**config.mk**
```make
export PLATFORM = ihp-sg13g2
export DESIGN_NAME = microwave_timer_dp_flat
export DESIGN_NICKNAME = d
export VERILOG_FILES = /design/src/rtl/microwave_timer_dp_if.sv /design/src/rtl/microwave_timer_dp.sv /design/src/flat_wrapper.sv
export SDC_FILE = /design/constraint.sdc
export NUM_CORES = 1
export LEC_CHECK = 0
export BUFFER_PORTS_ARGS = -buffer_cell sg13g2_buf_2
export CORE_MARGIN = 25
export CORE_UTILIZATION = 47
export CTS_CLUSTER_SIZE = 8
export DETAILED_ROUTE_END_ITERATION = 12
export GPL_TIMING_DRIVEN = 1
export PLACE_DENSITY = 0.74
export SKIP_LAST_GASP = 1
export SYNTH_ARGS = -nofsm -noshare
export SYNTH_HDL_FRONTEND = slang
export SYNTH_SLANG_ARGS = --single-unit
```
**constraint.sdc**
```tcl
create_clock -name clk -period 1.7 [get_ports clk]
set_input_delay 0.34 -clock clk [delete_from_list [all_inputs] [get_ports clk]]
set_output_delay 0.34 -clock clk [all_outputs]
set_load 0.05 [all_outputs]
```
**src/rtl/microwave_timer_dp_if.sv**
```systemverilog
// Signal bundle between the microwave control unit (master) and the timer datapath (slave).
// sel/run/toggle are levels held by the control unit; btn_up/btn_down are one-cycle pulses;
// all outputs are registered levels, and there is no valid/ready back-pressure on this link.
interface microwave_timer_dp_if;
  logic [1:0] sel;
  logic       run;
  logic       toggle;
  logic       btn_up;
  logic       btn_down;
  logic [6:0] min_val;
  logic [5:0] sec_val;
  logic       finish;
  logic       blink;
  logic       buzzer;

  modport master (
    output sel, run, toggle, btn_up, btn_down,
    input  min_val, sec_val, finish, blink, buzzer
  );

  modport slave (
    input  sel, run, toggle, btn_up, btn_down,
    output min_val, sec_val, finish, blink, buzzer
  );
endinterface

```
**src/rtl/microwave_timer_dp.sv**
```systemverilog
// Microwave timer datapath: mm:ss edit, 1 Hz countdown, finish flag, alert blink and buzzer.
// Optional buzzer tone generator enabled by defining MICROWAVE_BUZZER_EN.
module microwave_timer_dp #(
    parameter int SEC_DIV   = 100_000_000,
    parameter int BLINK_DIV = 25_000_000,
    parameter int BUZZ_HALF = 25_000,
    parameter int MAX_MIN   = 99
) (
    input logic                clk,
    input logic                rst,
    microwave_timer_dp_if.slave bus
);

    if (SEC_DIV < 2 || BLINK_DIV < 2 || BUZZ_HALF < 2 || MAX_MIN < 1 || MAX_MIN > 127) begin : g_param_check
        $error("microwave_timer_dp: parameter out of range");
    end

    localparam int SEC_W   = $clog2(SEC_DIV);
    localparam int BLINK_W = $clog2(BLINK_DIV);

    localparam logic [SEC_W-1:0]   SEC_LAST   = SEC_W'(SEC_DIV - 1);
    localparam logic [BLINK_W-1:0] BLINK_LAST = BLINK_W'(BLINK_DIV - 1);
    localparam logic [6:0]         MIN_TOP    = 7'(MAX_MIN);

    logic [SEC_W-1:0]   sec_cnt, sec_cnt_d;
    logic               tick;
    logic [6:0]         min_q, min_d;
    logic [5:0]         sec_q, sec_d;
    logic               finish_q;
    logic [BLINK_W-1:0] blink_cnt, blink_cnt_d;
    logic               blink_q, blink_d;
    logic               toggle_q;
    logic               edit_en, up_only, dn_only;

    assign edit_en = !bus.run && !bus.toggle;
    assign up_only = bus.btn_up && !bus.btn_down;
    assign dn_only = bus.btn_down && !bus.btn_up;
    assign tick    = bus.run && (sec_cnt == SEC_LAST);

    always_comb begin
        sec_cnt_d = '0;
        if (bus.run && !tick) sec_cnt_d = sec_cnt + 1'b1;
    end

    // A tick only happens while running, so it never competes with an edit.
    always_comb begin
        min_d = min_q;
        sec_d = sec_q;
        if (tick) begin
            if (sec_q != 6'd0) begin
                sec_d = sec_q - 6'd1;
            end else if (min_q != 7'd0) begin
                min_d = min_q - 7'd1;
                sec_d = 6'd59;
            end
        end else if (edit_en) begin
            case (bus.sel)
                2'b01: begin
                    if (up_only)      sec_d = (sec_q == 6'd59) ? 6'd0 : sec_q + 6'd1;
                    else if (dn_only) sec_d = (sec_q == 6'd0) ? 6'd59 : sec_q - 6'd1;
                end
                2'b10: begin
                    if (up_only)      min_d = (min_q == MIN_TOP) ? 7'd0 : min_q + 7'd1;
                    else if (dn_only) min_d = (min_q == 7'd0) ? MIN_TOP : min_q - 7'd1;
                end
                default: ;
            endcase
        end
    end

    // toggle_q marks that the previous cycle was already in alert, so entry restarts high.
    always_comb begin
        blink_cnt_d = '0;
        blink_d     = 1'b0;
        if (bus.toggle) begin
            if (!toggle_q) begin
                blink_d = 1'b1;
            end else if (blink_cnt == BLINK_LAST) begin
                blink_d = !blink_q;
            end else begin
                blink_cnt_d = blink_cnt + 1'b1;
                blink_d     = blink_q;
            end
        end
    end

    always_ff @(posedge clk) begin
        if (rst) begin
            sec_cnt   <= '0;
            min_q     <= '0;
            sec_q     <= '0;
            finish_q  <= 1'b0;
            blink_cnt <= '0;
            blink_q   <= 1'b0;
            toggle_q  <= 1'b0;
        end else begin
            sec_cnt   <= sec_cnt_d;
            min_q     <= min_d;
            sec_q     <= sec_d;
            finish_q  <= bus.run && (min_q == 7'd0) && (sec_q == 6'd0);
            blink_cnt <= blink_cnt_d;
            blink_q   <= blink_d;
            toggle_q  <= bus.toggle;
        end
    end

    assign bus.min_val = min_q;
    assign bus.sec_val = sec_q;
    assign bus.finish  = finish_q;
    assign bus.blink   = blink_q;

`ifdef MICROWAVE_BUZZER_EN
    localparam int BUZZ_W = $clog2(BUZZ_HALF);
    localparam logic [BUZZ_W-1:0] BUZZ_LAST = BUZZ_W'(BUZZ_HALF - 1);

    logic [BUZZ_W-1:0] buzz_cnt;
    logic              buzz_q;

    // Gated by the next blink value so the tone lines up with the visible blink-high phase.
    always_ff @(posedge clk) begin
        if (rst || !blink_d) begin
            buzz_cnt <= '0;
            buzz_q   <= 1'b0;
        end else if (!blink_q) begin
            buzz_cnt <= '0;
            buzz_q   <= 1'b1;
        end else if (buzz_cnt == BUZZ_LAST) begin
            buzz_cnt <= '0;
            buzz_q   <= !buzz_q;
        end else begin
            buzz_cnt <= buzz_cnt + 1'b1;
        end
    end

    assign bus.buzzer = buzz_q;
`else
    assign bus.buzzer = 1'b0;
`endif

endmodule

```
**src/flat_wrapper.sv**
```systemverilog
// flat-port wrapper written by rule: the top's interface ports become plain ports
module microwave_timer_dp_flat 
#(
    parameter int SEC_DIV   = 100_000_000,
    parameter int BLINK_DIV = 25_000_000,
    parameter int BUZZ_HALF = 25_000,
    parameter int MAX_MIN   = 99
)
  (clk, rst, bus_sel, bus_run, bus_toggle, bus_btn_up, bus_btn_down, bus_min_val, bus_sec_val, bus_finish, bus_blink, bus_buzzer);
  microwave_timer_dp_if bus_i ();
  input logic clk;
  input logic rst;
  input wire logic [$bits(bus_i.sel)-1:0] bus_sel;
  input wire logic [$bits(bus_i.run)-1:0] bus_run;
  input wire logic [$bits(bus_i.toggle)-1:0] bus_toggle;
  input wire logic [$bits(bus_i.btn_up)-1:0] bus_btn_up;
  input wire logic [$bits(bus_i.btn_down)-1:0] bus_btn_down;
  output wire logic [$bits(bus_i.min_val)-1:0] bus_min_val;
  output wire logic [$bits(bus_i.sec_val)-1:0] bus_sec_val;
  output wire logic [$bits(bus_i.finish)-1:0] bus_finish;
  output wire logic [$bits(bus_i.blink)-1:0] bus_blink;
  output wire logic [$bits(bus_i.buzzer)-1:0] bus_buzzer;
  assign bus_i.sel = bus_sel;
  assign bus_i.run = bus_run;
  assign bus_i.toggle = bus_toggle;
  assign bus_i.btn_up = bus_btn_up;
  assign bus_i.btn_down = bus_btn_down;
  assign bus_min_val = bus_i.min_val;
  assign bus_sec_val = bus_i.sec_val;
  assign bus_finish = bus_i.finish;
  assign bus_blink = bus_i.blink;
  assign bus_buzzer = bus_i.buzzer;
  microwave_timer_dp #(.SEC_DIV(SEC_DIV), .BLINK_DIV(BLINK_DIV), .BUZZ_HALF(BUZZ_HALF), .MAX_MIN(MAX_MIN)) u_core (.clk(clk), .rst(rst), .bus(bus_i));
endmodule
```
==> flow_summary.toml, run 1 <==
[outcome]
outcome = "complete, but fails checks"
violations = "max-fanout violations"

[cells_and_area]
antenna_cells = 0
nFillCells = 817
fin_nets = 549
layout-drive-gt1-share = 0.0835
area_delta_synth_final_pct = 14.6

[synth]
synth_comb_area_leader = "simple AND/OR/NAND/NOR gates"
synth.avg_cell_area_um2 = 16.0
synth.area.mux_share = 0.0180
ys_seq_area_frac = 0.471
synthSimpleGateAreaFrac = 0.270
yosys_most_used_dff = "dfrbpq_1"
ys_warn_count = 1
synth_area_mm2 = 0.00707
synthXorXnorAreaFrac = 0.117
synth.distinct_cells = 35
ys_seq_elements = 68
synth-compound-area-share = 0.0706
synthCells = 441

[timing]
setup_slack_ns = 0.163
setup_viol = 0
finalCriticalPeriod_ns = 1.54
slew_headroom = 0.879
slew_viol_final = 0
finalHoldViolations = 0
finalClockSkew_ns = 0.00511
rsz0062_at_grt = "false"
worst_pin_slew_ns = 0.302
fin_tns_setup_ns = 0
min_period_over_period = 0.904
drv_fanout = 1
fmax_mhz = 650

[clock_network]
cts.clk_slew.worst_paths_ns = 0.03
cts_resized = 0
htree_levels = 4
cts_hold_buf = 0
clk_latency_ns = 0.33
cts_setup_buffers = 0
cts_buffers = 17
cts_sinks = 68
clockBufferDepth = 2
cts_tree = "done"
cts_root_buf = "buf_4"

[route]
drt_first_pass_iters = 4
wl_per_cell_um = 20.2
wirelength_um = 11100
ant_nets = 0
drtIter0Drc = 174
drc = 0
routed_via_density = 5.74
dr_total_vias = 3162

[grt]
grtUsagemetal2 = 0.141
gr-total-overflow = 0
use_metal3 = 0.0816
use_metal4 = 0.00138
grt_pass1_wl_um = 18600
grt_pass1_vias = 3147
antenna_found_initial = 0
grt.busiest_layer = "Metal2"
grt_max_degree = 17
grtUsageTotal = 0.0544

[floorplan]
tapcell.inserted = 0
dieArea_mm2 = 0.0298
start_util = 0.479
die_h_um = 173
row_count = 32
core_mm2 = 0.0147
io_pins = 24
die_w_um = 173

[job]
cap_violations = 0

[setup_path]
crit_arrival_ns = 1.73
cp-end-kind = "flip-flop"
crit_chain = "and4_1 -> nand4_1 -> or4_1 -> buf_1 -> nand2_1 -> a22oi_1 -> o21ai_1"
startpoint_type = "flip-flop"
critPathMaxFanout = 8
worst_path_max_delay_cell = "or4_1"
crit_type = "reg -> reg"
required_ns = 1.90
critPathMaxStageDelay_ns = 0.30

[place]
hpwl_um = 8500
place_congestion = 0.443
numPortBuffers = 22
dpl_worst_slack_ns = 0.119

[power]
report.power.total_mw = 3.51
cellPowerDensity_mw_per_mm2 = 433
leakagePower_nw = 448
ir_worst_vdd_mv = 5.82

[hold_path]
hp-class = "in -> reg"
-- cells in the mapped netlist (4+ instances only) --
| cell | n | area, um^2 |
|---|---|---|
| nand3_1 | 19 | 172 |
| and2_1 | 5 | 45.4 |
| nor3_1 | 9 | 81.6 |
| nand2_1 | 32 | 232 |
| nand4_1 | 19 | 207 |
| inv_1 | 12 | 65.3 |
| xnor2_1 | 31 | 450 |
| dfrbpq_1 | 68 | 3330 |
| buf_2 | 6 | 54.4 |
| xor2_1 | 26 | 377 |
| nor4_1 | 7 | 76.2 |
| nor2b_1 | 14 | 127 |
| a21o_1 | 6 | 76.2 |
| nor2_1 | 72 | 523 |
| nand2b_1 | 9 | 81.6 |
| a21oi_1 | 9 | 81.6 |
| o21ai_1 | 24 | 218 |
| buf_1 | 22 | 160 |
| and3_1 | 10 | 127 |
| mux2_1 | 7 | 127 |
| and4_1 | 6 | 87.1 |
| buf_4 | 4 | 58.1 |
| a22oi_1 | 6 | 65.1 |
-- area by class of cell --
| class | count | area (um^2) | share of cell area |
|---|---|---|---|
| Multi-Input combinational cell | 326 | 3360 | 0.415 |
| Sequential cell | 68 | 3330 | 0.411 |
| Tie cell | 69 | 501 | 0.0618 |
| Clock buffer | 17 | 392 | 0.0484 |
| Timing Repair Buffer | 47 | 383 | 0.0473 |
| Clock inverter | 12 | 65.3 | 0.00806 |
| Inverter | 12 | 65.3 | 0.00806 |
-- registers in the layout (all words and copies together), names as in the netlist --
register / flops
u_core.sec_cnt: 27
u_core.blink_cnt: 25
u_core.bus.min_val: 7
u_core.bus.sec_val: 6
u_core.bus.blink: 1
u_core.bus.finish: 1
u_core.toggle_q: 1
-- critical path, delay by kind of cell, from the launching register on --
| kind | cells | cell delay, ns |
|---|---|---|
| buffers and inverters | 1 | 0.16 |
| DFF | 1 | 0.21 |
| and+or+nand+nor | 4 | 0.81 |
| AOI/OAI and AO/OA | 2 | 0.22 |
-- final timing paths --
check	endpoint	from	cells after the start	slack, ns
worst max-delay path	u_core.bus.min_val[3]	u_core.sec_cnt[14]	7	0.16
worst min register to register	u_core.bus.blink	u_core.toggle_q	1	0.27
worst min-delay path	u_core.bus.min_val[0]	rst	2	0.20
worst max register to register	u_core.bus.min_val[3]	u_core.sec_cnt[14]	7	0.16
-- logic make-up after synthesis --
family	Yosys count
mux	7
flops	68
other cells	2
buf+inv	45
compound gates	49
xor+xnor	57
simple gates	213
-- power by group --
part	switching [mW]	internal, mW	total, mW
clock network	0.461	0.730	1.19
logic	0.0922	0.0418	0.134
registers	0.00761	2.18	2.18
-- placed cells by master, fill, tap and decap left out, drive strengths merged, types with 9 or more instances in the layout --
cell,instances
xnor2,31
nor2,72
nand2b,9
xor2,26
buf,64
a21oi,10
and3,10
nand4,19
dfrbpq,68
o21ai,24
tiehi,68
nor2b,14
inv,24
nand3,19
nand2,33
nor4,9
nor3,9
-- stage by stage --
stage,hold WS [ns],std cells,utilization,area [um^2]
after floorplan,0.246,508,-,7550
after global placement,0.253,522,0.518,7640
after detailed placement,0.263,522,0.518,7640
after CTS,0.185,551,0.549,8100
after global routing,0.175,551,0.549,8100
final,0.200,551,0.549,8100
-- per-layer routing --
| metal | up-vias | routed length, um |
|---|---|---|
| Metal5 | - | 0 |
| Metal4 | 0 | 377 |
| Metal3 | 79 | 4580 |
| Metal2 | 1405 | 6190 |
| Metal1 | 1678 | - |
(Power assumes the default switching activity.)
==> run 2: changes to the inputs <==
CELL_PAD_IN_SITES_DETAIL_PLACEMENT = 0   (was default)
CELL_PAD_IN_SITES_GLOBAL_PLACEMENT = 1   (was default)
PLACE_DENSITY = 0.87   (was 0.74)
==> flow_summary.toml, run 2 (synthesis results as in run 1) <==
[outcome]
outcome = "complete, but fails checks"
violations = "max-fanout violations"

[setup_path]
startpoint_type = "flip-flop"
crit_top_cell = "buf_1"
crit_chain = "and4_1 -> nand4_1 -> or4_1 -> buf_1 -> buf_1 -> nand2_1 -> a22oi_1 -> o21ai_1"
crit_arrival_ns = 1.79
cp-end-kind = "flip-flop"
reg2reg_depth = 8
crit_type = "reg -> reg"
critPathMaxStageDelay_ns = 0.28
timing.rr.start = "u_core.sec_cnt[14]"
required_ns = 1.91
r2r_slack_ns = 0.12
r2r-end = "u_core.bus.min_val[2]"
critPathMaxFanout = 6
worst_path_max_delay_cell = "or4_1"

[route]
dr_total_vias = 3195
wirelength_um = 11700
ant_nets = 0
drtIter0Drc = 138
drt_first_pass_iters = 4
drc = 0
wl_per_cell_um = 21.0
routed_via_density = 5.75

[floorplan]
row_count = 32
io_pins = 24
die_w_um = 173
tapcell.inserted = 0
dieArea_mm2 = 0.0298
core_mm2 = 0.0147
start_util = 0.479
die_h_um = 173

[cells_and_area]
nFillCells = 814
antenna_cells = 0
regMostFlops = "u_core.sec_cnt"
area_delta_synth_final_pct = 15.1
fin_nets = 554
largest_reg_flops = 27
layout_common_cells = "72 x nor2_1, 68 x dfrbpq_1, 68 x tiehi"
final_cells = 556
final_area_mm2 = 0.00814
layout-drive-gt1-share = 0.0845
utilization = 0.552
final_common_cell = "nor2_1"

[grt]
grt_max_degree = 17
gr-total-overflow = 0
antenna_found_initial = 0
grt_pass1_wl_um = 19600
grtUsageTotal = 0.0574
grt_pass1_vias = 3259

[place]
numPortBuffers = 22
place_congestion = 0.442
dp_cells = 527
dpl_worst_slack_ns = 0.119
hpwl_um = 8800
place_area_mm2 = 0.00767

[hold_path]
holdPathStages = 3
hp-start = "bus_toggle"
hp-class = "in -> reg"
min_to = "u_core.bus.blink"

[clock_network]
cts_root_buf = "buf_4"
cts_setup_buffers = 0
clk_latency_ns = 0.33
clockBufferDepth = 2
htree_levels = 4
cts_tree = "done"
cts_sinks = 68
cts_buffers = 17
cts.clk_slew.worst_paths_ns = 0.03

[timing]
worst_pin_slew_ns = 0.301
finalCriticalPeriod_ns = 1.58
slew_viol_final = 0
rsz0062_at_grt = "false"
finalClockSkew_ns = 0.00474
setup_slack_ns = 0.117
fin_tns_setup_ns = 0
drv_fanout = 1
slew_headroom = 0.880
setup_viol = 0
hold_slack_ns = 0.218
finalHoldViolations = 0
min_period_over_period = 0.931
fmax_mhz = 632

[job]
cap_violations = 0

[power]
ir_worst_vdd_mv = 11.3
report.power.total_mw = 3.52
leakagePower_nw = 447
cellPowerDensity_mw_per_mm2 = 432
## run 2: cell count changes in the layout (fill, tap and decap cells not counted), sizes merged
cell / before / now
buf: 64 / 69
## run 2: layout make-up
type,count,area (um^2),area share
Clock buffer,17,392,0.0482
Clock inverter,12,65.3,0.00803
Inverter,12,65.3,0.00803
Multi-Input combinational cell,326,3360,0.413
Sequential cell,68,3330,0.409
Tie cell,69,501,0.0615
Timing Repair Buffer,52,419,0.0515
## run 2: how the worst max path moves through the flow
stage                       startpoint                    end  slack (ns)
global route        u_core.sec_cnt[14]  u_core.bus.min_val[2]        0.01
global placement    u_core.sec_cnt[14]  u_core.bus.min_val[3]        0.18
floorplan           u_core.sec_cnt[14]  u_core.bus.min_val[1]        0.19
detailed placement  u_core.sec_cnt[14]  u_core.bus.min_val[3]        0.12
finish              u_core.sec_cnt[14]  u_core.bus.min_val[2]        0.12
CTS                 u_core.sec_cnt[14]  u_core.bus.sec_val[2]        0.11
## run 2: worst max-delay path, delay by kind of cell (launching register included)
family | cells | cell delay [ns]
simple gates | 4 | 0.77
buf+inv | 2 | 0.28
flops | 1 | 0.22
compound gates | 2 | 0.18
## run 2: timing repair
item	CTS	global route
endpoints found under the hold margin	0	0
setup endpoints to repair	0	10
hold buffers	0	0
gates resized for setup	0	3
## run 2: power by group
group | internal (mW) | switching, mW
registers | 2.18 | 0.00718
clock network | 0.730 | 0.464
logic | 0.0428 | 0.0949
## run 2: layer usage
layer / track usage / wire length, um / up-vias
Metal1: - / - / 1688
Metal2: 0.152 / 6630 / 1412
Metal3: 0.0851 / 4590 / 93
Metal4: 0 / 443 / 2
Metal5: 0 / 6 / -
==> run 3: changes to the inputs <==
clock period = 1.8 ns   (was 1.7 ns; I/O delays follow)
==> flow_summary.toml, run 3 (synthesis results as in run 1) <==
[outcome]
outcome = "complete, but fails checks"
violations = "max-fanout violations"

[cells_and_area]
largest_reg_flops = 27
seq_area_mm2 = 0.00333
layout-drive-gt1-share = 0.0812
layout_common_cells = "72 x nor2_1, 68 x dfrbpq_1, 68 x tiehi"
nFillCells = 840
regMostFlops = "u_core.sec_cnt"
antenna_cells = 0
area_delta_synth_final_pct = 15.1
final_area_mm2 = 0.00813
final_common_cell = "nor2_1"
fin_nets = 552
multi_input_area_mm2 = 0.00336

[grt]
grt_pass1_wl_um = 18700
grtUsageTotal = 0.0545
grt_pass1_vias = 3227
antenna_found_initial = 0
grt_max_degree = 17
gr-total-overflow = 0

[route]
drt_first_pass_iters = 4
routed_via_density = 5.49
drc = 0
ant_nets = 0
wirelength_um = 11300
dr_total_vias = 3042
drtIter0Drc = 94
wl_per_cell_um = 20.3

[power]
report.power.total_mw = 3.31
cellPowerDensity_mw_per_mm2 = 407
ir_worst_vdd_mv = 5.10
leakagePower_nw = 441

[clock_network]
cts_tree = "done"
cts_setup_buffers = 0
cts_hold_buf = 0
cts_root_buf = "buf_4"
clk_latency_ns = 0.33
cts_buffers = 17
cts_resized = 0
htree_levels = 4
clockBufferDepth = 2
cts.clk_slew.worst_paths_ns = 0.03
cts_sinks = 68

[timing]
rsz0062_at_grt = "false"
slew_viol_final = 0
fin_tns_setup_ns = 0
min_period_over_period = 0.886
drv_fanout = 1
slew_headroom = 0.858
finalCriticalPeriod_ns = 1.59
hold_slack_ns = 0.226
setup_viol = 0
worst_pin_slew_ns = 0.356
fmax_mhz = 627
finalClockSkew_ns = 0.00264
setup_slack_ns = 0.205
finalHoldViolations = 0

[setup_path]
r2r-end = "u_core.bus.sec_val[4]"
worst_path_max_delay_cell = "or4_1"
crit_start = "u_core.sec_cnt[14]"
reg2reg_depth = 7
required_ns = 2.00
startpoint_type = "flip-flop"
crit_chain = "and4_1 -> nand4_1 -> or4_1 -> buf_1 -> nand2_1 -> mux2_1 -> o21ai_1"
crit_type = "reg -> reg"
timing.rr.start = "u_core.sec_cnt[14]"
cp_top_family = "simple AND/OR/NAND/NOR gates"
worstPathBufferInverterCount = 1
r2r_slack_ns = 0.21
critPathMaxFanout = 8
crit_end = "u_core.bus.sec_val[4]"
cp_num_cells = 7
cp-end-kind = "flip-flop"
crit_arrival_ns = 1.79
critPathMaxStageDelay_ns = 0.24

[hold_path]
hp-class = "in -> reg"

[place]
numPortBuffers = 22
dpl_worst_slack_ns = 0.147
hpwl_um = 8640
place_area_mm2 = 0.00765
place_congestion = 0.442

[floorplan]
dieArea_mm2 = 0.0298
core_mm2 = 0.0147
tapcell.inserted = 0
die_h_um = 173
start_util = 0.479
io_pins = 24
die_w_um = 173
row_count = 32

[job]
cap_violations = 0
run 3: per-layer routing:
layer / wire, um / global-route usage
Metal2: 6510 / 0.141
Metal3: 4590 / 0.0832
Metal4: 161 / 0.000307
Metal5: 0 / 0
run 3: worst min path at each step:
stage | to | cells after the start | slack, ns | startpoint
floorplan | u_core.bus.blink | 1 | 0.25 | u_core.toggle_q
global placement | u_core.bus.blink | 1 | 0.25 | u_core.toggle_q
detailed placement | u_core.bus.blink | 1 | 0.26 | u_core.toggle_q
CTS | u_core.bus.sec_val[2] | 2 | 0.21 | rst
global route | u_core.bus.sec_val[2] | 2 | 0.21 | rst
finish | u_core.bus.sec_val[2] | 2 | 0.23 | rst
run 3: metrics by stage:
| step | cells | util |
|---|---|---|
| 2_1_floorplan | 508 | - |
| 3_3_place_gp | 523 | 0.518 |
| 3_5_place_dp | 523 | 0.518 |
| 4_1_cts | 552 | 0.549 |
| 5_1_grt | 554 | 0.552 |
| 6_report | 554 | 0.552 |
run 3: area by class of cell:
type / instances / share of cell area
Sequential cell: 68 / 0.410
Inverter: 12 / 0.00803
Tie cell: 69 / 0.0616
Timing Repair Buffer: 50 / 0.0515
Clock buffer: 17 / 0.0482
Clock inverter: 12 / 0.00803
Multi-Input combinational cell: 326 / 0.413
run 3: power by group:
part | total (mW) | internal [mW] | switching [mW]
Combinational | 0.126 | 0.0395 | 0.0862
Clock | 1.12 | 0.689 | 0.432
Sequential | 2.06 | 2.06 | 0.00710
Total | 3.31 | 2.78 | 0.525
